===== src/rtl/game_flow_ctrl_pkg.sv =====
// Shared game-flow definitions: FSM state codes, screen geometry constants
// (also consumed by World and the renderer) and datapath widths.
package game_flow_ctrl_pkg;

    localparam int unsigned STATE_W = 3;
    localparam int unsigned X_W     = 11;
    localparam int unsigned Y_W     = 10;
    localparam int unsigned VIEW_W  = 33;
    localparam int unsigned LIVES_W = 2;
    localparam int unsigned TIME_W  = 9;
    localparam int unsigned HOLD_W  = 8;

    // Screen geometry
    localparam int unsigned SCREEN_HALF_W    = 320;
    localparam int unsigned SCREEN_PIT_Y     = 480;
    localparam int unsigned SCREEN_VIEW_INIT = 640;
    localparam int unsigned SCREEN_VIEW_MAX  = 3392;

    typedef enum logic [STATE_W-1:0] {
        ST_TITLE   = 3'd0,
        ST_RESPAWN = 3'd1,
        ST_PLAYING = 3'd2,
        ST_DYING   = 3'd3,
        ST_CLEAR   = 3'd4,
        ST_OVER    = 3'd5
    } state_t;

    // World is held in reset whenever no level is live
    function automatic logic world_run(input state_t s);
        return !(s inside {ST_TITLE, ST_RESPAWN, ST_OVER});
    endfunction

endpackage


===== src/rtl/game_flow_ctrl_tick_counter.sv =====
// Hold counter: counts enable pulses, clears on request, flags the pulse that
// reaches the terminal count.
//   clk, rst   : clock, synchronous active-low reset
//   clear      : zero the count (wins over enable)
//   en         : count one pulse
//   terminal   : number of pulses to reach
//   done_c     : combinational, high on the pulse that completes the count
module game_flow_ctrl_tick_counter #(
    parameter int unsigned WIDTH = 8
) (
    input  logic             clk,
    input  logic             rst,
    input  logic             clear,
    input  logic             en,
    input  logic [WIDTH-1:0] terminal,
    output logic             done_c
);

    logic [WIDTH-1:0] count_q;

    // Pulse counter
    always_ff @(posedge clk) begin
        if (!rst) begin
            count_q <= '0;
        end else if (clear) begin
            count_q <= '0;
        end else if (en) begin
            count_q <= count_q + WIDTH'(1);
        end
    end

    assign done_c = en && (count_q == terminal - WIDTH'(1));

endmodule


===== src/rtl/game_flow_ctrl.sv =====
// Game flow controller: title / respawn / play / death / clear / game-over
// sequencing, lives, level timer, camera and button gating.
//   clk, rst                     : clock, synchronous active-low reset
//   tick_10                      : one-cycle game-tick enable
//   start                        : start button (level, edge-detected)
//   jump_in/left_in/right_in     : raw buttons
//   mario_x, mario_y             : Mario position from World
//   mario_dead, flag_reached     : enemy-kill and goal flags
//   world_rst                    : active-low reset to World
//   jump/left/right              : buttons passed through only while playing
//   view, lives, time_left       : camera right edge, lives, level timer
//   state                        : FSM state code
module game_flow_ctrl
    import game_flow_ctrl_pkg::*;
#(
    parameter int unsigned LIVES_INIT  = 3,
    parameter int unsigned TIME_INIT   = 400,
    parameter int unsigned DEATH_TICKS = 20,
    parameter int unsigned CLEAR_TICKS = 30,
    parameter int unsigned VIEW_INIT   = SCREEN_VIEW_INIT,
    parameter int unsigned VIEW_MAX    = SCREEN_VIEW_MAX,
    parameter int unsigned PIT_Y       = SCREEN_PIT_Y
) (
    input  logic               clk,
    input  logic               rst,
    input  logic               tick_10,
    input  logic               start,
    input  logic               jump_in,
    input  logic               left_in,
    input  logic               right_in,
    input  logic [X_W-1:0]     mario_x,
    input  logic [Y_W-1:0]     mario_y,
    input  logic               mario_dead,
    input  logic               flag_reached,
    output logic               world_rst,
    output logic               jump,
    output logic               left,
    output logic               right,
    output logic [VIEW_W-1:0]  view,
    output logic [LIVES_W-1:0] lives,
    output logic [TIME_W-1:0]  time_left,
    output logic [STATE_W-1:0] state
);

    localparam logic [LIVES_W-1:0] LIVES_V     = LIVES_W'(LIVES_INIT);
    localparam logic [TIME_W-1:0]  TIME_V      = TIME_W'(TIME_INIT);
    localparam logic [VIEW_W-1:0]  VIEW_INIT_V = VIEW_W'(VIEW_INIT);
    localparam logic [VIEW_W-1:0]  VIEW_MAX_V  = VIEW_W'(VIEW_MAX);
    localparam logic [VIEW_W-1:0]  HALF_W_V    = VIEW_W'(SCREEN_HALF_W);
    localparam logic [Y_W-1:0]     PIT_Y_V     = Y_W'(PIT_Y);
    localparam logic [HOLD_W-1:0]  DEATH_T     = HOLD_W'(DEATH_TICKS);
    localparam logic [HOLD_W-1:0]  CLEAR_T     = HOLD_W'(CLEAR_TICKS);

    state_t               state_q, state_nxt;
    logic                 world_rst_q, world_rst_nxt;
    logic [LIVES_W-1:0]   lives_q, lives_nxt;
    logic [TIME_W-1:0]    time_q, time_nxt;
    logic [VIEW_W-1:0]    view_q, view_nxt;
    logic                 start_prev_q;

    logic                 start_edge;
    logic                 dies;
    logic [VIEW_W-1:0]    view_target;
    logic                 hold_en;
    logic                 hold_done;
    logic [HOLD_W-1:0]    hold_terminal;

    assign start_edge    = start && !start_prev_q;
    assign view_target   = VIEW_W'(mario_x) + HALF_W_V;
    assign dies          = mario_dead || (mario_y >= PIT_Y_V) || (time_q == '0);
    assign hold_en       = tick_10 && (state_q inside {ST_DYING, ST_CLEAR});
    assign hold_terminal = (state_q == ST_DYING) ? DEATH_T : CLEAR_T;

    // Death / level-clear hold timer, restarted on every state change
    game_flow_ctrl_tick_counter #(
        .WIDTH (HOLD_W)
    ) u_tick_counter (
        .clk      (clk),
        .rst      (rst),
        .clear    (state_nxt != state_q),
        .en       (hold_en),
        .terminal (hold_terminal),
        .done_c   (hold_done)
    );

    // State and datapath registers
    always_ff @(posedge clk) begin
        if (!rst) begin
            state_q      <= ST_TITLE;
            world_rst_q  <= 1'b0;
            lives_q      <= LIVES_V;
            time_q       <= TIME_V;
            view_q       <= VIEW_INIT_V;
            start_prev_q <= 1'b1;
        end else begin
            state_q      <= state_nxt;
            world_rst_q  <= world_rst_nxt;
            lives_q      <= lives_nxt;
            time_q       <= time_nxt;
            view_q       <= view_nxt;
            start_prev_q <= start;
        end
    end

    // Next-state and datapath updates
    always_comb begin
        state_nxt = state_q;
        lives_nxt = lives_q;
        time_nxt  = time_q;
        view_nxt  = view_q;

        case (state_q)
            ST_TITLE, ST_OVER: begin
                if (start_edge) begin
                    state_nxt = ST_RESPAWN;
                    lives_nxt = LIVES_V;
                end
            end
            ST_RESPAWN: begin
                state_nxt = ST_PLAYING;
                view_nxt  = VIEW_INIT_V;
                time_nxt  = TIME_V;
            end
            ST_PLAYING: begin
                if (tick_10 && (time_q != '0)) begin
                    time_nxt = time_q - TIME_W'(1);
                end
                // Camera only moves right
                if (view_target > view_q) begin
                    view_nxt = (view_target > VIEW_MAX_V) ? VIEW_MAX_V : view_target;
                end
                // Reaching the flag beats a simultaneous death
                if (flag_reached) begin
                    state_nxt = ST_CLEAR;
                end else if (dies) begin
                    state_nxt = ST_DYING;
                    if (lives_q != '0) begin
                        lives_nxt = lives_q - LIVES_W'(1);
                    end
                end
            end
            ST_DYING: begin
                if (hold_done) begin
                    state_nxt = (lives_q != '0) ? ST_RESPAWN : ST_OVER;
                end
            end
            ST_CLEAR: begin
                if (hold_done) begin
                    state_nxt = ST_TITLE;
                end
            end
            default: begin
                state_nxt = ST_TITLE;
            end
        endcase

        world_rst_nxt = world_run(state_nxt);
    end

    assign world_rst = world_rst_q;
    assign view      = view_q;
    assign lives     = lives_q;
    assign time_left = time_q;
    assign state     = state_q;

    // Buttons reach World only during play, with no added latency
    assign jump  = jump_in  && (state_q == ST_PLAYING);
    assign left  = left_in  && (state_q == ST_PLAYING);
    assign right = right_in && (state_q == ST_PLAYING);

endmodule


===== config.mk =====
export PLATFORM = ihp-sg13g2
export DESIGN_NAME = game_flow_ctrl
export DESIGN_NICKNAME = d
export VERILOG_FILES = /design/src/rtl/game_flow_ctrl_pkg.sv /design/src/rtl/game_flow_ctrl_tick_counter.sv /design/src/rtl/game_flow_ctrl.sv
export SDC_FILE = /design/constraint.sdc
export NUM_CORES = 1
export LEC_CHECK = 0
export ABC_CLOCK_PERIOD_IN_PS = 1400
export BUFFER_PORTS_ARGS = -buffer_cell sg13g2_buf_1
export CORE_UTILIZATION = 45
export DETAILED_ROUTE_END_ITERATION = 6
export HOLD_SLACK_MARGIN = 0.03
export PLACE_DENSITY = 0.7
export SETUP_SLACK_MARGIN = 0.1
export SYNTH_ARGS = -nofsm -noshare
export SYNTH_HDL_FRONTEND = slang
export SYNTH_SLANG_ARGS = --single-unit

===== constraint.sdc =====
create_clock -name clk -period 1.4 [get_ports clk]
set_input_delay 0.14 -clock clk [delete_from_list [all_inputs] [get_ports clk]]
set_output_delay 0.14 -clock clk [all_outputs]
set_load 0.05 [all_outputs]

==> impl_metrics.csv, run 1 <==
group,metric,value,unit
setup_path,r2r_setup_slack,0.17,ns
routing,dr_total_vias,2328,
logic_synthesis,yosysTopAreaCell,"dfrbpq_1",
setup_path,endpoint_kind,"flip-flop",
routing,wl_per_cell,21.25,um
setup_path,worstPathMaxFanout,7,
flow_run,maxCapViolCount,0,
placement,dpl_worst_slack,-0.05225,ns
floorplanning,die_h,133.9,um
clocking,cts_root_buf,"buf_4",
clocking,htreeDepth,3,
finish,drive_gt1_share,9.491,%
clocking,postCtsHoldBufs,0,
routing,viasPerCell,5.389,
global_route,gr-total-overflow,0,
setup_path,cp-start-kind,"flip-flop",
sta,hold_violations,0,
clocking,clk_latency,0.23,ns
sta,worstMarginPinSlew,0.2848,ns
logic_synthesis,ys_seq_area_share,40.08,%
sta,setup_ws,0.1711,ns
logic_synthesis,yosysMostFrequentCell,"dfrbpq_1",
sta,slew_headroom,88.64,%
logic_synthesis,synth_xor_area_share,3.629,%
placement,dp_hpwl,7.296,mm
global_route,first_global_vias,2328,
finish,nets,458,
floorplanning,core_area,0.009299,mm^2
finish,final_core_util,58.77,%
logic_synthesis,avgSynthCellArea,14.57,um^2
logic_synthesis,yosysTopAreaCellShare,40.08,%
finish,finalInstanceArea,0.005465,mm^2
placement,placed_area,0.005120,mm^2
worst_hold_path,hp-class,"in2reg",
global_route,grt_usage,7.070,%
placement,post-place-cells,408,
sta,timing.final.crit_share,87.78,%
setup_path,critical_path_required,1.49,ns
power_and_ir_drop,p_total,2.146,mW
placement,port_buffers,54,
logic_synthesis,yosys.area_share.simple,28.74,%
routing,drtPass1Iterations,4,
logic_synthesis,synth_comb_area_leader,"simple AND/OR/NAND/NOR gates",
routing,drt.antenna.violating_nets,0,
routing,first_iter_violations,131,
status,status,"finished clean",
sta,fin_crit,1.229,ns
floorplanning,io_pins,81,
sta,drv_fanout,0,
clocking,numCtsBuffers,9,
setup_path,worstPathArrival,1.32,ns
clocking,clockBufferDepth,2,
logic_synthesis,postSynthCellCount,302,
sta,fmax,813.7,MHz
sta,rsz0062_at_grt,"true",
setup_path,critPathKind,"reg2reg",
clocking,path_clk_slew,0.04,ns
sta,holdWs,0.08126,ns
power_and_ir_drop,p_per_area,392.7,mW/mm^2
placement,gp_congestion,0.5276,
finish,fin_cells,432,
routing,metal3WireLength,4.109,mm
clocking,clock-sinks,36,
clocking,cts_tree,"done",
power_and_ir_drop,ir_drop,4344,uV
finish,antenna_cells,0,
floorplanning,tap-cell-count,0,
routing,wl_metal2,4.737,mm
sta,setup_viol,0,
finish,area.growth.synth_to_final,24.21,%
global_route,grt_max_degree,9,
logic_synthesis,yosys-top-cells-count,"dfrbpq_1, and2_1, buf_1",
routing,drt_wl_total,9.179,mm
logic_synthesis,synth_compound_area_share,12.57,%
sta,tns,0,ns
logic_synthesis,synth_cell_types,33,
routing,drc,0,
logic_synthesis,ys.flop_type,"dfrbpq_1",
logic_synthesis,synth_area,0.004400,mm^2
power_and_ir_drop,p_leak,261.5,nW
global_route,antenna_found_initial,0,
logic_synthesis,synth-seq-cells,36,
global_route,grt_pass1_wl,14.18,mm
logic_synthesis,synth_area_leaders,"dfrbpq_1, and2_1, mux2_1",
sta,skew,0.006958,ns
floorplanning,rows,25,
routing,wl_metal4,314,um
logic_synthesis,yosys-mux-area-fraction,5.815,%
floorplanning,start_util,47.32,%
floorplanning,die_area,0.01792,mm^2
sta,slew_viol_final,0,
logic_synthesis,yosys_warnings,1,
floorplanning,die_x,133.9,um
[worst max-delay path, stage by stage (launching register included)]
cell and delay, ns:
dfrbpq_2 0.23, buf_1 0.09, inv_1 0.04, mux2_1 0.17, nand3_1 0.12, buf_2 0.11, nor2_2 0.06, mux2_1 0.18
o21ai_1 0.10
[logic make-up after synthesis]
| family | Yosys count |
|---|---|
| AO/OA/AOI/OAI | 52 |
| buffers and inverters | 49 |
| XOR/XNOR | 11 |
| multiplexers | 14 |
| AND/OR/NAND/NOR | 138 |
| flip-flops | 36 |
| other | 2 |
[final cells by class]
class                           instances  area, um^2
Clock buffer                           11       145.2
Clock inverter                          4       21.77
Fill cell                             528        3834
Inverter                               19       105.2
Multi-Input combinational cell        215        2290
Sequential cell                        36        1774
Tie cell                               57       413.7
Timing Repair Buffer                   90       714.9
[path summary, 6_finish.rpt]
check	startpoint	depth (start not counted)	endpoint
hold / removal	start	2	start_prev_q$_SDFF_PN1_
setup / recovery	state[1]$_SDFF_PN0_	8	world_rst$_SDFF_PN0_
hold reg to reg	time_left[8]$_SDFFE_PN1P_	1	time_left[8]$_SDFFE_PN1P_
setup reg to reg	state[1]$_SDFF_PN0_	8	world_rst$_SDFF_PN0_
[where the power goes]
| group | switching, mW | internal [mW] | total [mW] |
|---|---|---|---|
| logic | 0.174 | 0.0811 | 0.255 |
| clock network | 0.254 | 0.260 | 0.514 |
| registers | 0.00630 | 1.37 | 1.38 |
| total | 0.433 | 1.71 | 2.15 |
[metal layers]
layer | part of all wire (%) | up-vias | GRT usage (%)
Metal5 | 0.19 | - | 0
Metal4 | 3.4 | 3 | 0.07882
Metal3 | 45 | 55 | 11.11
Metal2 | 52 | 1028 | 17.89
Metal1 | - | 1242 | -
[layout by cell type, fill, tap and decap left out, types with 4 or more instances in the layout]
cell type   n
xnor2_1     9
dfrbpq_2    6
buf_4      11
or2_1       6
a21oi_1    10
a21o_1      7
nand2_1    11
nor2_1     21
tiehi      36
dfrbpq_1   30
o21ai_1    19
nand4_1     4
mux2_1     13
tielo      21
and2_1     30
a22oi_1     7
nand2b_1   14
buf_1      80
a221oi_1    7
inv_1      22
or3_1       4
nor2b_1     9
buf_2       8
nor3_1     11
nand3_1     7
[sequential cells by signal, summed over array words and instances (netlist names)]
name and count:
lives 2, start_prev_q 1, state 3, time_left 9, u_tick_counter.count_q 8, view 12, world_rst 1
[repair_timing]
action                     CTS  global route
setup endpoints to repair   21            29
resized for setup            9            14
setup buffers                1             8
pin swaps                    1             8
Note: power is estimated with default switching activity, not from simulation.
==> inputs of run 2 (changes only) <==
Settings changed: ABC_AREA set to 1.
==> run 2 against run 1 <==
The flow now finishes with violations (negative setup slack). Clock skew rose by 0.0023 ns. Register-to-register slack got worse by 0.18 ns. Global-route usage barely moved. Critical path depth rose by 4. Critical path type unchanged. Total power rose by 21%. First-iteration DRC count fell by 15%. Area after synthesis fell by 5.2%.
==> impl_metrics.csv, run 2 <==
group,metric,value,unit
routing,drt.antenna.violating_nets,0,
global_route,grt_usage,7.064,%
setup_path,worstPathMaxFanout,8,
placement,post-place-cells,418,
floorplanning,start_util,46.19,%
logic_synthesis,ys.flop_type,"dfrbpq_1",
global_route,grt_pass1_wl,13.59,mm
clocking,clockBufferDepth,2,
logic_synthesis,postSynthCellCount,321,
floorplanning,core_area,0.009027,mm^2
sta,timing.final.crit_share,100.7,%
setup_path,endpoint_kind,"flip-flop",
routing,drt_wl_total,9.091,mm
placement,dp_hpwl,6.727,mm
sta,worstMarginPinSlew,0.2262,ns
floorplanning,rows,25,
global_route,first_global_vias,2222,
floorplanning,die_x,131.3,um
sta,fin_crit,1.410,ns
finish,layout_common_cells,"buf_1, nand2_1, inv_1",
logic_synthesis,synth_area_leaders,"dfrbpq_1, nand2_1, inv_1",
global_route,antenna_found_initial,0,
flow_run,maxCapViolCount,0,
sta,drv_fanout,0,
clocking,clk_latency,0.23,ns
logic_synthesis,synth-seq-cells,36,
logic_synthesis,yosysTopAreaCell,"dfrbpq_1",
clocking,path_clk_slew,0.04,ns
setup_path,startpoint,"state[0]$_SDFF_PN0_",
logic_synthesis,yosysMostFrequentCell,"nand2_1",
clocking,htreeDepth,3,
power_and_ir_drop,p_leak,242.8,nW
finish,largest_register_ffs,12,
clocking,cts_tree,"done",
setup_path,r2r_setup_slack,-0.01,ns
routing,viasPerCell,4.991,
sta,setup_viol,5,
floorplanning,tap-cell-count,0,
setup_path,critPathKind,"reg2reg",
floorplanning,die_area,0.01723,mm^2
logic_synthesis,yosys-top-cells-count,"nand2_1, inv_1, dfrbpq_1",
setup_path,cp-start-kind,"flip-flop",
clocking,numCtsBuffers,9,
sta,slew_headroom,90.98,%
sta,slew_viol_final,0,
placement,gp_congestion,0.4942,
setup_path,critical_path_required,1.51,ns
logic_synthesis,synth_area,0.004169,mm^2
power_and_ir_drop,p_per_area,474.2,mW/mm^2
sta,setup_ws,-0.01006,ns
sta,holdWs,0.1003,ns
finish,antenna_cells,0,
finish,final_common_cell,"buf_1",
worst_hold_path,hp-class,"in2reg",
finish,fin_cells,464,
power_and_ir_drop,p_total,2.591,mW
worst_hold_path,hp-start,"start",
clocking,clock-sinks,36,
power_and_ir_drop,ir_drop,7616,uV
setup_path,crit_end,"u_tick_counter.count_q[3]$_SDFFE_PP0P_",
logic_synthesis,yosysTopAreaCellShare,42.30,%
placement,placed_area,0.004866,mm^2
setup_path,worstReg2RegStart,"state[0]$_SDFF_PN0_",
setup_path,timing.rr.end,"u_tick_counter.count_q[3]$_SDFFE_PP0P_",
setup_path,reg2reg_depth,12,
setup_path,worstPathArrival,1.52,ns
finish,final_core_util,60.52,%
sta,tns,-0.01817,ns
global_route,gr-total-overflow,0,
placement,dpl_worst_slack,0.01502,ns
logic_synthesis,synth_cell_types,30,
sta,hold_violations,0,
routing,dr_total_vias,2316,
sta,fmax,709.2,MHz
logic_synthesis,avgSynthCellArea,12.99,um^2
status,status,"finished with violations",
finish,fillers,535,
finish,multiInputGateArea,0.001945,mm^2
global_route,grt_max_degree,9,
finish,drive_gt1_share,15.73,%
finish,finalInstanceArea,0.005463,mm^2
clocking,cts_root_buf,"buf_4",
finish,seq_area,0.001778,mm^2
sta,skew,0.009227,ns
clocking,postCtsHoldBufs,0,
routing,first_iter_violations,112,
finish,area.growth.synth_to_final,31.03,%
floorplanning,die_h,131.3,um
logic_synthesis,yosys_warnings,1,
routing,drc,0,
routing,drtPass1Iterations,4,
sta,rsz0062_at_grt,"true",
logic_synthesis,ys_seq_area_share,42.30,%
finish,nets,489,
floorplanning,io_pins,81,
placement,port_buffers,54,
routing,wl_per_cell,19.59,um
status,violations,"negative setup slack",
run 2: cell types whose count changed after synthesis, moves of 8 or more:
| cell | change |
|---|---|
| inv_1 | +27 |
| and2_1 | -30 |
| o21ai_1 | -9 |
| nor2_2 | +8 |
| nand2_1 | +51 |
| nand3_1 | +19 |
| mux2_1 | -13 |
| nor3_1 | -8 |
| nand2b_1 | -10 |
run 2: kinds of logic after synthesis:
group / share of synthesized area [%]
AND/OR/NAND/NOR: 31.55
buffers and inverters: 12.62
AO/OA/AOI/OAI: 9.693
flip-flops: 42.30
XOR/XNOR: 3.482
other: 0.3482
run 2: report_power, final:
group | internal (mW) | switching (mW)
Sequential | 1.45 | 0.0310
Clock | 0.268 | 0.263
Combinational | 0.192 | 0.391
Total | 1.91 | 0.684
run 2: worst min path at each step:
stage,end,slack [ns],cells past startpoint
floorplan,view[0]$_SDFFE_PN0P_,0.23,2
global placement,lives[1]$_SDFFE_PN1P_,0.30,2
detailed placement,lives[1]$_SDFFE_PN1P_,0.31,2
CTS,start_prev_q$_SDFF_PN1_,0.09,2
global route,start_prev_q$_SDFF_PN1_,0.08,2
finish,start_prev_q$_SDFF_PN1_,0.10,2
run 2: area by class of cell:
| class | count | area share, % |
|---|---|---|
| Clock inverter | 4 | 0.3985 |
| Inverter | 50 | 5.380 |
| Tie cell | 57 | 7.572 |
| Clock buffer | 12 | 2.790 |
| Timing Repair Buffer | 101 | 15.71 |
| Sequential cell | 36 | 32.55 |
| Multi-Input combinational cell | 204 | 35.60 |
run 2: layer usage:
metal	GRT usage [%]	up-vias	wire [um]
Metal2	19.64	994	5199
Metal4	0	0	391
Metal1	-	1243	-
Metal5	0	-	0
Metal3	9.912	79	3500
run 2: critical path, stage by stage (launching register included):
cell	delay (ns)
dfrbpq_2	0.21
inv_2	0.07
nand3_1	0.13
nand2_2	0.05
nand2_2	0.07
inv_4	0.03
nand3_1	0.13
o21ai_1	0.15
nor2_2	0.07
a22oi_1	0.08
nand3_1	0.12
buf_8	0.12
nor2_2	0.05
run 2: repair_timing:
| item | 4_1_cts | 5_1_grt |
|---|---|---|
| pin swaps | 6 | 9 |
| resized for setup | 10 | 35 |
| setup buffers | 17 | 13 |
| cloned | 0 | 0 |
| endpoints found under the setup margin | 16 | 35 |
==> inputs of run 3 (changes only) <==
Settings changed: SKIP_LAST_GASP set to 1.
==> run 3 against run 2 <==
The run still ends with negative setup slack unresolved. Hold slack barely moved. Cell count did not move. Clock-buffer cell count did not move. Total power barely moved. Non-clock buffer count did not move. Highest routed layer unchanged.
==> impl_metrics.csv, run 3 (synthesized netlist as in run 2, its figures left out) <==
group,metric,value,unit
placement,gp_congestion,0.4942,
setup_path,critical_path_required,1.51,ns
finish,layout_common_cells,"buf_1, nand2_1, inv_1",
finish,nets,489,
sta,hold_violations,0,
clocking,cts_root_buf,"buf_4",
setup_path,reg2reg_depth,12,
clocking,numCtsBuffers,9,
flow_run,maxCapViolCount,0,
clocking,path_clk_slew,0.04,ns
global_route,grt_usage,7.064,%
worst_hold_path,min_path_cells,2,
setup_path,worstPathArrival,1.53,ns
sta,setup_ws,-0.02185,ns
sta,timing.final.crit_share,101.6,%
sta,fmax,703.3,MHz
sta,holdWs,0.1003,ns
finish,fillers,535,
floorplanning,die_h,131.3,um
worst_hold_path,hp-class,"in2reg",
floorplanning,die_x,131.3,um
sta,slew_viol_final,0,
finish,antenna_cells,0,
global_route,first_global_vias,2222,
sta,worstMarginPinSlew,0.2262,ns
power_and_ir_drop,ir_drop,7616,uV
status,status,"finished with violations",
sta,skew,0.009227,ns
clocking,clk_latency,0.23,ns
floorplanning,io_pins,81,
power_and_ir_drop,p_leak,242.8,nW
placement,port_buffers,54,
finish,area.growth.synth_to_final,31.03,%
routing,wl_per_cell,19.61,um
clocking,clock-sinks,36,
routing,wl_metal4,372,um
routing,drc,0,
routing,drtPass1Iterations,4,
setup_path,slowest_delay,0.21,ns
finish,drive_gt1_share,15.73,%
setup_path,crit_chain,"inv_2 -> nand3_1 -> nand2_2 -> nand2_2 -> inv_4 -> nand3_1 -> o21ai_1 -> nor2_2 -> a22oi_1 -> nand3_1 -> buf_8 -> nor2_2",
setup_path,worstPathMaxFanout,8,
sta,rsz0062_at_grt,"true",
clocking,postCtsHoldBufs,0,
power_and_ir_drop,p_per_area,474.3,mW/mm^2
routing,top_layer,"Metal4",
global_route,gr-total-overflow,0,
floorplanning,start_util,46.19,%
floorplanning,die_area,0.01723,mm^2
routing,drt.antenna.violating_nets,0,
setup_path,endpoint_kind,"flip-flop",
floorplanning,rows,25,
placement,dpl_worst_slack,0.01502,ns
routing,wl_metal2,5.221,mm
sta,setup_viol,8,
clocking,clockBufferDepth,2,
clocking,htreeDepth,3,
sta,slew_headroom,90.98,%
global_route,grt_max_degree,9,
routing,dr_total_vias,2320,
routing,metal3WireLength,3.505,mm
routing,first_iter_violations,114,
finish,final_common_cell,"buf_1",
floorplanning,core_area,0.009027,mm^2
power_and_ir_drop,p_total,2.591,mW
routing,viasPerCell,5.000,
setup_path,slowest_stage,"dfrbpq_2",
floorplanning,tap-cell-count,0,
setup_path,critPathKind,"reg2reg",
status,violations,"negative setup slack",
global_route,grt_pass1_wl,13.59,mm
setup_path,crit_top_cell,"nand3_1",
sta,drv_fanout,0,
global_route,antenna_found_initial,0,
clocking,cts_tree,"done",
finish,largest_register_ffs,12,
routing,drt_wl_total,9.100,mm
sta,fin_crit,1.422,ns
placement,dp_hpwl,6.727,mm
setup_path,cp-start-kind,"flip-flop",
## run 3: cell counts in the layout (fill, tap and decap cells not counted)
Identical to the previous run, type by type.
## run 3: per-layer routing
| metal | up-vias | global-route usage, % |
|---|---|---|
| Metal1 | 1243 | - |
| Metal2 | 1000 | 19.64 |
| Metal5 | - | 0 |
| Metal3 | 77 | 9.912 |
| Metal4 | 0 | 0 |
## run 3: final timing paths
| path | start | end | slack [ns] |
|---|---|---|---|
| worst max-delay path | state[0]$_SDFF_PN0_ | u_tick_counter.count_q[3]$_SDFFE_PP0P_ | -0.02 |
| worst min register to register | lives[1]$_SDFFE_PN1P_ | lives[1]$_SDFFE_PN1P_ | 0.32 |
| worst max register to register | state[0]$_SDFF_PN0_ | u_tick_counter.count_q[3]$_SDFFE_PP0P_ | -0.02 |
| worst min-delay path | start | start_prev_q$_SDFF_PN1_ | 0.10 |
## run 3: area by class of cell
| class | count | area, um^2 | area share (%) |
|---|---|---|---|
| Clock buffer | 12 | 152.4 | 2.790 |
| Clock inverter | 4 | 21.77 | 0.3985 |
| Inverter | 50 | 293.9 | 5.380 |
| Multi-Input combinational cell | 204 | 1945 | 35.60 |
| Sequential cell | 36 | 1778 | 32.55 |
| Tie cell | 57 | 413.7 | 7.572 |
| Timing Repair Buffer | 101 | 858.2 | 15.71 |
## run 3: stage by stage
step                cell area (um^2)  setup TNS [ns]  utilization (%)  std cells
global route                    5463         -0.9861            60.52        464
detailed placement              4866               0            53.91        418
global placement                4866               0            53.91        418
CTS                             5213               0            57.75        451
floorplan                       4580               0                -        376
finish                          5463         -0.1063            60.52        464
## run 3: worst max-delay path: cells and delay by family, from the launching register on
| family | cells | cell delay (ns) |
|---|---|---|
| simple gates | 7 | 0.62 |
| buf+inv | 3 | 0.22 |
| flops | 1 | 0.21 |
| compound gates | 2 | 0.24 |
## run 3: timing repair
| action | in CTS | in global routing |
|---|---|---|
| endpoints found under the setup margin | 16 | 35 |
| setup buffers | 17 | 13 |
| hold endpoints to repair | 0 | 0 |
| pin swaps | 6 | 9 |
| resized for setup | 10 | 35 |
## run 3: power by group
group,switching [mW],internal (mW)
clock,0.263,0.268
combinational,0.391,0.192
sequential,0.0310,1.45
total,0.685,1.91
